`src/rtl/xmodem_block_rx.sv`:
```
// xmodem_block_rx: XMODEM checksum block receiver writing payload bytes to a scene memory; optional inter-byte timeout when XM_TIMEOUT_EN is defined
module xmodem_block_rx #(
  parameter int BLOCK_BYTES = 128,
  parameter int ADDR_W      = 16,
  parameter int TIMEOUT_CYC = 2000000
) (
  input  logic              clk,
  input  logic              rst_b,
  input  logic [7:0]        rx_data,
  input  logic              rx_valid,
  output logic [7:0]        tx_data,
  output logic              tx_valid,
  input  logic              tx_ready,
  output logic              wr_en,
  output logic [ADDR_W-1:0] wr_addr,
  output logic [7:0]        wr_data,
  output logic              saw_valid_block,
  output logic              xfer_done,
  output logic [ADDR_W-1:0] bytes_rcvd
);
  localparam int OW = BLOCK_BYTES > 1 ? $clog2(BLOCK_BYTES) : 1;
  typedef enum logic [2:0] {IDLE, BNUM, BNUM_C, DATA, CSUM, RESP, DONE} state_t;
  state_t state_q, state_d;
  logic [7:0] exp_q, exp_d, bnum_q, bnum_d, cbnum_q, cbnum_d, sum_q, sum_d, tx_q, tx_d;
  logic [ADDR_W-1:0] blk_q, blk_d, bytes_q, bytes_d;
  logic [OW-1:0] off_q, off_d;
  logic eot_q, eot_d, svb_q, svb_d;
  logic cmp_ok, good, dup, last, csum_ok, tmo;
  assign cmp_ok  = (bnum_q ^ cbnum_q) == 8'hFF;
  assign good    = cmp_ok && bnum_q == exp_q;
  assign dup     = cmp_ok && bnum_q == exp_q - 8'd1;
  assign last    = off_q == OW'(BLOCK_BYTES - 1);
  assign csum_ok = rx_data == sum_q;
`ifdef XM_TIMEOUT_EN
  localparam int TW = $clog2(TIMEOUT_CYC + 1);
  logic [TW-1:0] tmo_q;
  logic in_blk;
  assign in_blk = state_q inside {BNUM, BNUM_C, DATA, CSUM};
  assign tmo    = in_blk && !rx_valid && tmo_q == TW'(TIMEOUT_CYC - 1);
  // idle cycles since the last byte of a block in flight
  always_ff @(posedge clk or negedge rst_b)
    if (!rst_b) tmo_q <= '0;
    else tmo_q <= (rx_valid || !in_blk) ? '0 : tmo_q + 1'b1;
`else
  assign tmo = 1'b0;
`endif
  // state register
  always_ff @(posedge clk or negedge rst_b)
    if (!rst_b) state_q <= IDLE;
    else state_q <= state_d;
  // datapath registers
  always_ff @(posedge clk or negedge rst_b)
    if (!rst_b) begin
      exp_q   <= 8'd1;
      bnum_q  <= '0;
      cbnum_q <= '0;
      sum_q   <= '0;
      tx_q    <= '0;
      blk_q   <= '0;
      bytes_q <= '0;
      off_q   <= '0;
      eot_q   <= 1'b0;
      svb_q   <= 1'b0;
    end else begin
      exp_q   <= exp_d;
      bnum_q  <= bnum_d;
      cbnum_q <= cbnum_d;
      sum_q   <= sum_d;
      tx_q    <= tx_d;
      blk_q   <= blk_d;
      bytes_q <= bytes_d;
      off_q   <= off_d;
      eot_q   <= eot_d;
      svb_q   <= svb_d;
    end
  // next-state: a timeout in any in-block state forces a NAK response
  always_comb begin
    state_d = state_q;
    case (state_q)
      IDLE:    if (rx_valid) state_d = rx_data == 8'h01 ? BNUM : rx_data == 8'h04 ? RESP : IDLE;
      BNUM:    state_d = tmo ? RESP : rx_valid ? BNUM_C : BNUM;
      BNUM_C:  state_d = tmo ? RESP : rx_valid ? DATA : BNUM_C;
      DATA:    state_d = tmo ? RESP : (rx_valid && last) ? CSUM : DATA;
      CSUM:    state_d = (tmo || rx_valid) ? RESP : CSUM;
      RESP:    if (tx_ready) state_d = eot_q ? DONE : IDLE;
      DONE:    state_d = DONE;
      default: state_d = IDLE;
    endcase
  end
  // header latch, running sum, offset and commit of a good block on checksum
  always_comb begin
    exp_d   = exp_q;
    bnum_d  = bnum_q;
    cbnum_d = cbnum_q;
    sum_d   = sum_q;
    tx_d    = tx_q;
    blk_d   = blk_q;
    bytes_d = bytes_q;
    off_d   = off_q;
    eot_d   = eot_q;
    svb_d   = 1'b0;
    case (state_q)
      IDLE: if (rx_valid && rx_data == 8'h04) begin
        tx_d  = 8'h06;
        eot_d = 1'b1;
      end
      BNUM: if (rx_valid) bnum_d = rx_data;
      BNUM_C: if (rx_valid) begin
        cbnum_d = rx_data;
        off_d   = '0;
        sum_d   = '0;
      end
      DATA: if (rx_valid) begin
        sum_d = sum_q + rx_data;
        off_d = last ? '0 : off_q + 1'b1;
      end
      CSUM: if (rx_valid) begin
        tx_d = ((good || dup) && csum_ok) ? 8'h06 : 8'h15;
        if (good && csum_ok) begin
          exp_d   = exp_q + 8'd1;
          blk_d   = blk_q + 1'b1;
          bytes_d = bytes_q + ADDR_W'(BLOCK_BYTES);
          svb_d   = 1'b1;
        end
      end
      default: ;
    endcase
    if (tmo) tx_d = 8'h15;
  end
  // outputs decoded from state and registers
  always_comb begin
    tx_valid        = state_q == RESP;
    xfer_done       = state_q == DONE;
    wr_en           = state_q == DATA && rx_valid && good;
    wr_addr         = blk_q * ADDR_W'(BLOCK_BYTES) + ADDR_W'(off_q);
    wr_data         = rx_data;
    tx_data         = tx_q;
    saw_valid_block = svb_q;
    bytes_rcvd      = bytes_q;
  end
endmodule

```
`config.mk`:
```
export PLATFORM = asap7
export DESIGN_NAME = xmodem_block_rx
export DESIGN_NICKNAME = d
export VERILOG_FILES = /design/src/rtl/xmodem_block_rx.sv
export SDC_FILE = /design/constraint.sdc
export NUM_CORES = 1
export LEC_CHECK = 0
export BUFFER_PORTS_ARGS = -buffer_cell BUFx2_ASAP7_75t_R
export CORE_AREA = 1 1 14.3 14.5
export CORNER = BC
export CTS_CLUSTER_DIAMETER = 5
export DETAILED_ROUTE_END_ITERATION = 12
export DIE_AREA = 0 0 15.3 15.5
export SLEW_MARGIN = 30
export SYNTH_ARGS = -nofsm -noshare
export SYNTH_HDL_FRONTEND = slang
export SYNTH_SLANG_ARGS = --single-unit
```
`constraint.sdc`:
```
# times in ps, capacitances in fF
create_clock -name clk -period 310 [get_ports clk]
set_clock_uncertainty 10 [all_clocks]
set_input_delay 46.5 -clock clk [delete_from_list [all_inputs] [get_ports clk]]
set_output_delay 46.5 -clock clk [all_outputs]
set_load 2 [all_outputs]
```
==> results of run 1 <==
-- metrics by stage --
step	instance area (sq um)	util	hold slack [ps]
2_1_floorplan	61.6	-	10.7
3_3_place_gp	67.4	0.385	28.2
3_5_place_dp	67.4	0.385	28.7
4_1_cts	69.0	0.394	3.88
5_1_grt	69.0	0.394	2.00
6_report	69.0	0.394	5.53
-- worst min-delay path, stage by stage --
cell,delay [ps]
BUFx2,10
BUFx2,13
OAI21x1,6
-- state kept, by name, indices dropped and copies added, names as in the netlist, 3 cells and up --
name / flops
blk_q: 9
bnum_q: 8
bytes_rcvd: 9
cbnum_q: 8
exp_q: 8
off_q: 7
state_q: 3
sum_q: 8
tx_data: 3
-- kinds of logic after synthesis --
group / after synthesis
compound gates: 72
fa+ha+maj: 9
buf+inv: 96
flops: 65
xor+xnor: 53
other cells: 2
simple gates: 120
-- power by group through the flow --
stage | combinational [W] | sequential (W) | clock [W]
global route | 0.000653 | 0.000466 | 0.000236
floorplan | 0.000545 | 0.000454 | 0
finish | 0.000623 | 0.000459 | 0.000221
detailed placement | 0.000622 | 0.000467 | 0
CTS | 0.000625 | 0.000460 | 0.000225
global placement | 0.000619 | 0.000466 | 0
-- layer usage --
metal / wire, microns / share of wire / up-vias
M1: - / - / 1508
M2: 456 / 0.39 / 2264
M3: 603 / 0.51 / 167
M4: 70 / 0.060 / 49
M5: 44 / 0.037 / 0
M6: 0 / 0 / 0
M7: 0 / 0 / -
-- path summary, 6_finish.rpt --
| path | end | slack [ps] | cells past startpoint |
|---|---|---|---|
| min in group asynchronous | sum_q[4] | 18 | 1 |
| setup reg to reg | exp_q[7] | 8 | 8 |
| setup / recovery | exp_q[7] | 8 | 8 |
| hold reg to reg | tx_data[0] | 29 | 1 |
| hold / removal | state_q[2] | 6 | 3 |
| max in group asynchronous | blk_q[1] | 202 | 2 |
-- synth_stat cells --
cell          n  area share
AO32x1        4      0.0080
NAND2x1      11       0.016
BUFx4f        1      0.0020
OA21x2        8       0.014
NOR2x1       25       0.037
OA211x2       3      0.0060
MAJx2         6       0.013
BUFx3         2      0.0030
AO21x1       38       0.057
AND2x2       11       0.016
OR3x1        19       0.028
AO221x1       1      0.0025
TIEHIx1       1     0.00075
FAx1          3       0.010
XOR2x2       21       0.058
NAND3x1       1      0.0027
AO22x1        2      0.0045
AOI22x1       1      0.0025
XNOR2x1       1      0.0030
AND3x1       18       0.027
OR5x1         5       0.010
OAI21x1      11       0.022
NOR3x1        1      0.0027
XNOR2x2      31       0.085
OR4x1        17       0.030
INVx1        59       0.044
DFFASRHQNx1  65        0.42
AOI21x1       4      0.0080
OR2x2         7       0.010
AND4x1        5      0.0087
TIELOx1       1     0.00075
BUFx2        34       0.042
-- timing repair --
action | CTS | global route
hold endpoints to repair | 1 | 0
setup endpoints to repair | 0 | 0
hold buffers | 1 | 0
-- layout make-up --
class | count | share of cell area
Clock buffer | 13 | 0.0199
Clock inverter | 2 | 0.00233
Multi-Input combinational cell | 254 | 0.410
Timing Repair Buffer | 74 | 0.0835
Tap cell | 98 | 0.0414
Inverter | 59 | 0.0374
Sequential cell | 65 | 0.357
Tie cell | 76 | 0.0482
==> results.py, run 1 <==
metrics = {
    "power": {
        "power.internal_w": 0.000811,
        "switching_share": 0.378,
        "p_per_area_mw_per_mm2": 18900,
        "power.leakage_nw": 36.4,
        "p_total_w": 0.00130,
        "ir_worst_vdd_uv": 3730,
        "p_switching_w": 0.000492,
        "seq_power_share": 0.352,
        "pwr-share-comb": 0.478,
        "p_clk_frac": 0.170,
    },
    "synth": {
        "postSynthCellCount": 417,
        "synth_compound_area_frac": 0.124,
        "yosys_warnings": 1,
        "synth.avg_cell_area_sq_um": 0.140,
        "ys_seq_area_frac": 0.422,
        "ys_ff_latch": 65,
        "syn_area_sq_um": 58.4,
        "synth_xor_area_frac": 0.146,
        "synthAdderAreaFrac": 0.0240,
        "synth_cell_types": 32,
        "yosys.area_share.simple": 0.190,
        "synth_comb_area_leader": "simple AND/OR/NAND/NOR gates",
    },
    "critical_path": {
        "slowest_delay_ps": 58,
        "crit_fanout": 8,
        "critPathMostFrequentCell": "OR4x1",
        "critPathSlowestCell": "DFFASRHQNx1",
        "critPathLaunch": "bnum_q[0]",
        "path_class": "flop to flop",
        "cp.arrival_ps": 324,
        "worstPathCellList": "XOR2x2 -> OR4x1 -> OR4x1 -> OR4x1 -> BUFx3 -> OR4x1 -> OR2x2 -> XOR2x2",
        "cp-end-kind": "flop",
        "r2r-start": "bnum_q[0]",
        "crit_family": "simple AND/OR/NAND/NOR gates",
        "critPathBufInv": 1,
        "crit_required_ps": 333,
        "start_kind": "flop",
    },
    "place": {
        "place_hpwl_microns": 887,
        "gp_congestion": 0.535,
        "pre_cts_ws_ps": 11.2,
        "dpl.cell_count": 625,
        "io_buffers": 52,
    },
    "route": {
        "dr.pass1.iters": 3,
        "vias_per_cell": 6.22,
        "wl_per_cell_microns": 1.83,
        "via_count": 3988,
        "drt-initial-drc-count": 89,
        "drcViolationCount": 0,
        "totalWireLength_microns": 1170,
        "drtAntennaViolNets": 0,
    },
    "global_routing": {
        "grt_max_degree": 44,
        "gr-usage-m4": 0.0184,
        "grt_usage": 0.0629,
        "grt_pass1_vias": 3877,
        "grt_pass1_wl_microns": 1900,
        "globalRoute.busiestLayer": "M2",
        "grt.overflow.total": 0,
        "grt_util_m2": 0.137,
        "m3_usage": 0.128,
    },
    "sta": {
        "timing.final.ws_setup_ps": 8.49,
        "rsz0062_at_grt": "false",
        "slew_violations": 0,
        "maxSlewHeadroom": 0.504,
        "setup_viol_count_final": 0,
        "hold_violations": 0,
        "period_share": 0.973,
        "finalSetupTns_ps": 0,
        "worstMarginPinSlew_ps": 159,
        "finalCriticalPeriod_ps": 302,
        "max_freq_ghz": 3.32,
    },
    "final_layout": {
        "n_antenna_cell": 0,
        "multiInputGateArea_sq_um": 28.3,
        "final_cell_mix": "DFFASRHQNx1, TIEHIx1, INVx1, BUFx2, AO21x1",
        "synthToLayoutAreaGrowth_pct": 18.2,
        "register_area_sq_um": 24.6,
        "fin_nets": 554,
        "drive_above_1_share": 0.324,
        "fin_cells": 641,
        "fillers": 877,
    },
    "clocking": {
        "clock-root-buffer": "BUFx4",
        "clkSlewWorstSetupHoldPaths_ps": 16,
        "htreeDepth": 3,
        "cts.repair.resized": 0,
        "clockBufferDepth": 2,
        "cts.sinks": 65,
        "cts_made_buffers": 9,
        "clkLatencyLatePin_ps": 47,
        "post-cts-setup-buffer-count": 0,
        "cts_tree": "done",
    },
    "run_status": {
        "outcome": "completed",
    },
    "min_path": {
        "hp-class": "input port to flop",
        "hp-start": "tx_ready",
    },
    "floorplan": {
        "core_sq_um": 175,
        "row_count": 49,
        "start_util": 0.333,
        "die_w_microns": 15.3,
        "io_pins": 64,
        "die_y_microns": 15.5,
        "design.die.area_sq_um": 237,
    },
    "flow_run": {
        "drv_cap": 0,
    },
}
(Power assumes the default switching activity.)
==> run 2, diff against run 1 <==
- clock period: 310 -> 370 ps (I/O delays scaled with it)
==> run 2 against run 1 <==
  * Sequential power down 14%
  * Clock power decreased by 2%
  * Wire length shrank 5.5%
  * Sequential share of layout area up 0.54 points
  * Critical path type is now flop to output pin
  * Largest power group unchanged
  * Highest routed layer unchanged
==> results.py, run 2 (synthesis gave the netlist of run 1 again) <==
metrics = {
    "run_status": {
        "outcome": "completed",
    },
    "critical_path": {
        "slowest_delay_ps": 61,
        "crit_family": "simple AND/OR/NAND/NOR gates",
        "critPathMostFrequentCell": "AND3x1",
        "crit_fanout": 8,
        "critPathBufInv": 2,
        "cp-end-kind": "output pin",
        "worstPathCellList": "INVx1 -> AND3x1 -> AND2x2 -> AND3x1 -> BUFx2",
        "start_kind": "flop",
        "crit_required_ps": 305,
        "cp.arrival_ps": 252,
        "path_class": "flop to output pin",
        "critPathSlowestCell": "DFFASRHQNx1",
    },
    "global_routing": {
        "grt_pass1_vias": 3688,
        "grt.overflow.total": 0,
        "grt_usage": 0.0597,
        "grt_pass1_wl_microns": 1820,
        "grt_max_degree": 48,
    },
    "place": {
        "io_buffers": 52,
        "dpl.cell_count": 610,
        "place_hpwl_microns": 836,
        "gp_congestion": 0.537,
    },
    "final_layout": {
        "n_antenna_cell": 0,
        "final_cell_mix": "DFFASRHQNx1, TIEHIx1, INVx1, BUFx2, AO21x1",
        "drive_above_1_share": 0.305,
        "fin_cells": 626,
        "synthToLayoutAreaGrowth_pct": 16.4,
        "fin_nets": 539,
    },
    "route": {
        "vias_per_cell": 6.28,
        "drcViolationCount": 0,
        "dr.pass1.iters": 3,
        "totalWireLength_microns": 1110,
        "drtAntennaViolNets": 0,
        "wl_per_cell_microns": 1.77,
        "via_count": 3934,
        "drt-initial-drc-count": 114,
    },
    "clocking": {
        "clock-root-buffer": "BUFx4",
        "clockBufferDepth": 2,
        "htreeDepth": 3,
        "cts_tree": "done",
        "cts_made_buffers": 9,
        "cts.sinks": 65,
        "post-cts-setup-buffer-count": 0,
        "clkLatencyLatePin_ps": 47,
        "clkSlewWorstSetupHoldPaths_ps": 16,
    },
    "sta": {
        "finalSetupTns_ps": 0,
        "worstMarginPinSlew_ps": 168,
        "period_share": 0.857,
        "maxSlewHeadroom": 0.476,
        "setup_viol_count_final": 0,
        "slew_violations": 0,
        "holdWs_ps": 14.2,
        "finalCriticalPeriod_ps": 317,
        "rsz0062_at_grt": "false",
        "hold_violations": 0,
        "max_freq_ghz": 3.15,
    },
    "floorplan": {
        "design.die.area_sq_um": 237,
        "die_w_microns": 15.3,
        "row_count": 49,
        "core_sq_um": 175,
        "start_util": 0.333,
        "die_y_microns": 15.5,
        "io_pins": 64,
    },
    "power": {
        "ir_worst_vdd_uv": 3970,
        "power.leakage_nw": 35.3,
        "p_per_area_mw_per_mm2": 16200,
        "p_total_w": 0.00110,
    },
    "flow_run": {
        "drv_cap": 0,
    },
    "min_path": {
        "hp-class": "input port to flop",
    },
}
-- run 2: cell count changes in the layout (fill, tap and decap cells not counted), sizes merged --
cell,previous run,this run
BUF,87,73
INV,61,60
-- run 2: path summary, 6_finish.rpt --
kind / startpoint / endpoint / slack, ps / depth (start not counted)
worst max register to register: exp_q[0] / blk_q[7] / 54 / 7
worst min-delay path: tx_ready / state_q[2] / 14 / 3
max in group asynchronous: rst_b / bytes_rcvd[10] / 238 / 2
worst max-delay path: state_q[1] / wr_en / 53 / 5
worst min register to register: tx_data[0] / tx_data[0] / 29 / 1
min in group asynchronous: rst_b / sum_q[5] / 29 / 1
-- run 2: worst min-delay path, delay by kind of cell --
family | cells | cell delay (ps)
AO/OA/AOI/OAI | 1 | 6
buffers and inverters | 2 | 23
-- run 2: cell type report --
| class | instances | area [sq um] |
|---|---|---|
| clock inverter | 1 | 0.0729 |
| inverter | 59 | 2.58 |
| sequential | 65 | 24.6 |
| multi-input combinational | 254 | 28.3 |
| clock buffer | 14 | 1.81 |
| tie | 76 | 3.32 |
| timing repair buffer | 59 | 4.39 |
| tap | 98 | 2.86 |
| fill | 843 | 107 |
-- run 2: per-stage QoR --
step            util  setup slack, ps  cell area [sq um]
6_report       0.388             53.0               68.0
5_1_grt        0.388             39.0               68.0
4_1_cts        0.388             51.0               67.9
3_5_place_dp   0.377             57.1               66.0
3_3_place_gp   0.377             60.0               66.0
2_1_floorplan      -             69.5               61.6
-- run 2: timing repair --
item                                   CTS  global route
endpoints found under the hold margin    0             1
gates resized for setup                  0             0
hold buffers                             0             1
setup endpoints to repair                0             0
-- run 2: power by group --
part / internal [W] / total [W] / switching, W
sequential: 0.000307 / 0.000396 / 0.0000891
clock: 0.000123 / 0.000216 / 0.0000931
combinational: 0.000272 / 0.000492 / 0.000221
-- run 2: per-layer routing --
metal,GRT usage,wire length (microns),vias to the layer above
M7,0,0,-
M6,0,0,0
M5,0.0188,37,0
M4,0.0258,85,47
M3,0.118,561,196
M2,0.130,424,2213
M1,-,-,1478
==> run 3, diff against run 2 <==
- CORE_AREA: 1 1 14.3 14.5 -> 1 1 12.5 12.7
- DIE_AREA: 0 0 15.3 15.5 -> 0 0 13.5 13.7
- PLACE_DENSITY: default -> 0.66
==> run 3 against run 2 <==
  * Worst hold slack got worse by 0.53 ps
  * Combinational power barely moved
  * Clock power fell by 9%
  * Maximum frequency rose by 0.75%
  * First-iteration DRC count fell by 31%
  * Cell area fell by 0.90%
  * Critical endpoint is now blk_q[7]
  * Power fell by 1.7%
  * Clock-buffer cell count fell by 2
==> results.py, run 3 (synthesis gave the netlist of run 1 again) <==
metrics = {
    "critical_path": {
        "crit_family": "simple AND/OR/NAND/NOR gates",
        "start_kind": "flop",
        "worst_r2r_endpoint": "blk_q[7]",
        "crit_required_ps": 393,
        "r2r_cells": 7,
        "critPathMostFrequentCell": "OR4x1",
        "worstPathCellList": "XOR2x2 -> OR4x1 -> OR4x1 -> OR4x1 -> OR5x1 -> OR4x1 -> XNOR2x2",
        "cp-end-kind": "flop",
        "critPathSlowestCell": "DFFASRHQNx1",
        "critPathBufInv": 0,
        "path_class": "flop to flop",
        "cp.arrival_ps": 338,
        "slowest_delay_ps": 65,
        "crit_fanout": 10,
        "critPathLaunch": "exp_q[1]",
        "r2r_setup_slack_ps": 55,
        "r2r-start": "exp_q[1]",
    },
    "final_layout": {
        "fin_util": 0.507,
        "fin_nets": 538,
        "n_antenna_cell": 0,
        "synthToLayoutAreaGrowth_pct": 15.4,
        "final_cell_mix": "DFFASRHQNx1, TIEHIx1, INVx1, BUFx2, AO21x1",
        "drive_above_1_share": 0.305,
        "fillers": 678,
    },
    "clocking": {
        "clkSlewWorstSetupHoldPaths_ps": 17,
        "htreeDepth": 3,
        "clock-root-buffer": "BUFx4",
        "clkLatencyLatePin_ps": 47,
        "cts.sinks": 65,
        "clockBufferDepth": 2,
        "cts_made_buffers": 9,
        "cts_tree": "done",
        "cts.repair.resized": 0,
    },
    "floorplan": {
        "io_pins": 64,
        "die_w_microns": 13.5,
        "row_count": 43,
        "core_sq_um": 133,
        "start_util": 0.439,
        "die_y_microns": 13.7,
        "design.die.area_sq_um": 185,
    },
    "power": {
        "p_per_area_mw_per_mm2": 16100,
        "power.leakage_nw": 35.0,
        "ir_worst_vdd_uv": 4860,
    },
    "route": {
        "drcViolationCount": 0,
        "drt-initial-drc-count": 79,
        "wl_per_cell_microns": 1.72,
        "dr.pass1.iters": 2,
        "totalWireLength_microns": 1060,
        "via_count": 3927,
        "drt-m2-wl_microns": 403,
        "wl_m3_microns": 521,
        "wl_m4_microns": 89,
        "drtAntennaViolNets": 0,
        "vias_per_cell": 6.40,
    },
    "sta": {
        "worstMarginPinSlew_ps": 172,
        "hold_violations": 0,
        "max_freq_ghz": 3.18,
        "period_share": 0.850,
        "finalSetupTns_ps": 0,
        "setup_viol_count_final": 0,
        "maxSlewHeadroom": 0.461,
        "finalCriticalPeriod_ps": 315,
        "slew_violations": 0,
        "rsz0062_at_grt": "false",
    },
    "min_path": {
        "min_path_cells": 3,
        "hp-class": "input port to flop",
        "hp-start": "tx_ready",
        "worstHoldEndpoint": "state_q[2]",
    },
    "place": {
        "gp_congestion": 0.527,
        "place_hpwl_microns": 793,
        "io_buffers": 52,
    },
    "global_routing": {
        "grt_util_m2": 0.163,
        "m3_usage": 0.139,
        "grt_max_degree": 48,
        "grt_usage": 0.0726,
        "grt.overflow.total": 0,
        "grt_pass1_wl_microns": 1720,
        "grt_pass1_vias": 3643,
        "gr-usage-m4": 0.0255,
        "globalRoute.busiestLayer": "M2",
    },
    "flow_run": {
        "drv_cap": 0,
    },
    "run_status": {
        "outcome": "completed",
    },
}
[run 3: area by class of cell]
class                   instances  area, sq um  share of cell area
multi-input cells             254         28.3               0.420
clock inverters                 4        0.306             0.00455
well taps                      86         2.51              0.0372
tie cells                      76         3.32              0.0494
flip-flops and latches         65         24.6               0.366
repair buffers                 58         4.30              0.0639
inverters                      59         2.58              0.0383
clock buffers                  12         1.40              0.0208
[run 3: power by group]
| group | switching, W | internal, W |
|---|---|---|
| logic | 0.000220 | 0.000272 |
| clock network | 0.000100 | 0.0000972 |
| registers | 0.0000895 | 0.000306 |
| total | 0.000410 | 0.000675 |
[run 3: worst max-delay path by stage]
stage | end | cells past startpoint
finish | blk_q[7] | 7
global route | wr_en | 6
CTS | wr_en | 6
detailed placement | sum_q[6] | 12
global placement | sum_q[6] | 12
floorplan | sum_q[6] | 12
[run 3: worst register-to-register path: stages, from the launching register on]
cell         delay [ps]
DFFASRHQNx1          65
XOR2x2               32
OR4x1                24
OR4x1                31
OR4x1                37
OR5x1                49
OR4x1                31
XNOR2x2              21
[run 3: repair_timing]
action,CTS,global route
hold buffers,0,1
endpoints found under the hold margin,0,1
setup buffers,0,0
[run 3: through the flow]
stage	setup slack, ps	cell area, sq um	hold slack, ps	instances	total power (W)
finish	55.4	67.3	13.7	614	0.00108
global route	47.6	67.3	9.97	614	0.00113
CTS	56.4	67.3	0.904	613	0.00109
detailed placement	57.5	65.6	28.7	597	0.000893
global placement	60.3	65.6	28.3	597	0.000889
floorplan	69.5	61.6	19.7	491	0.000837
[run 3: layer usage]
metal  vias up  part of all wire
M4          51             0.084
M2        2185              0.38
M3         214              0.49
M6           0                 0
M1        1477                 -
M7           -                 0
M5           0             0.042
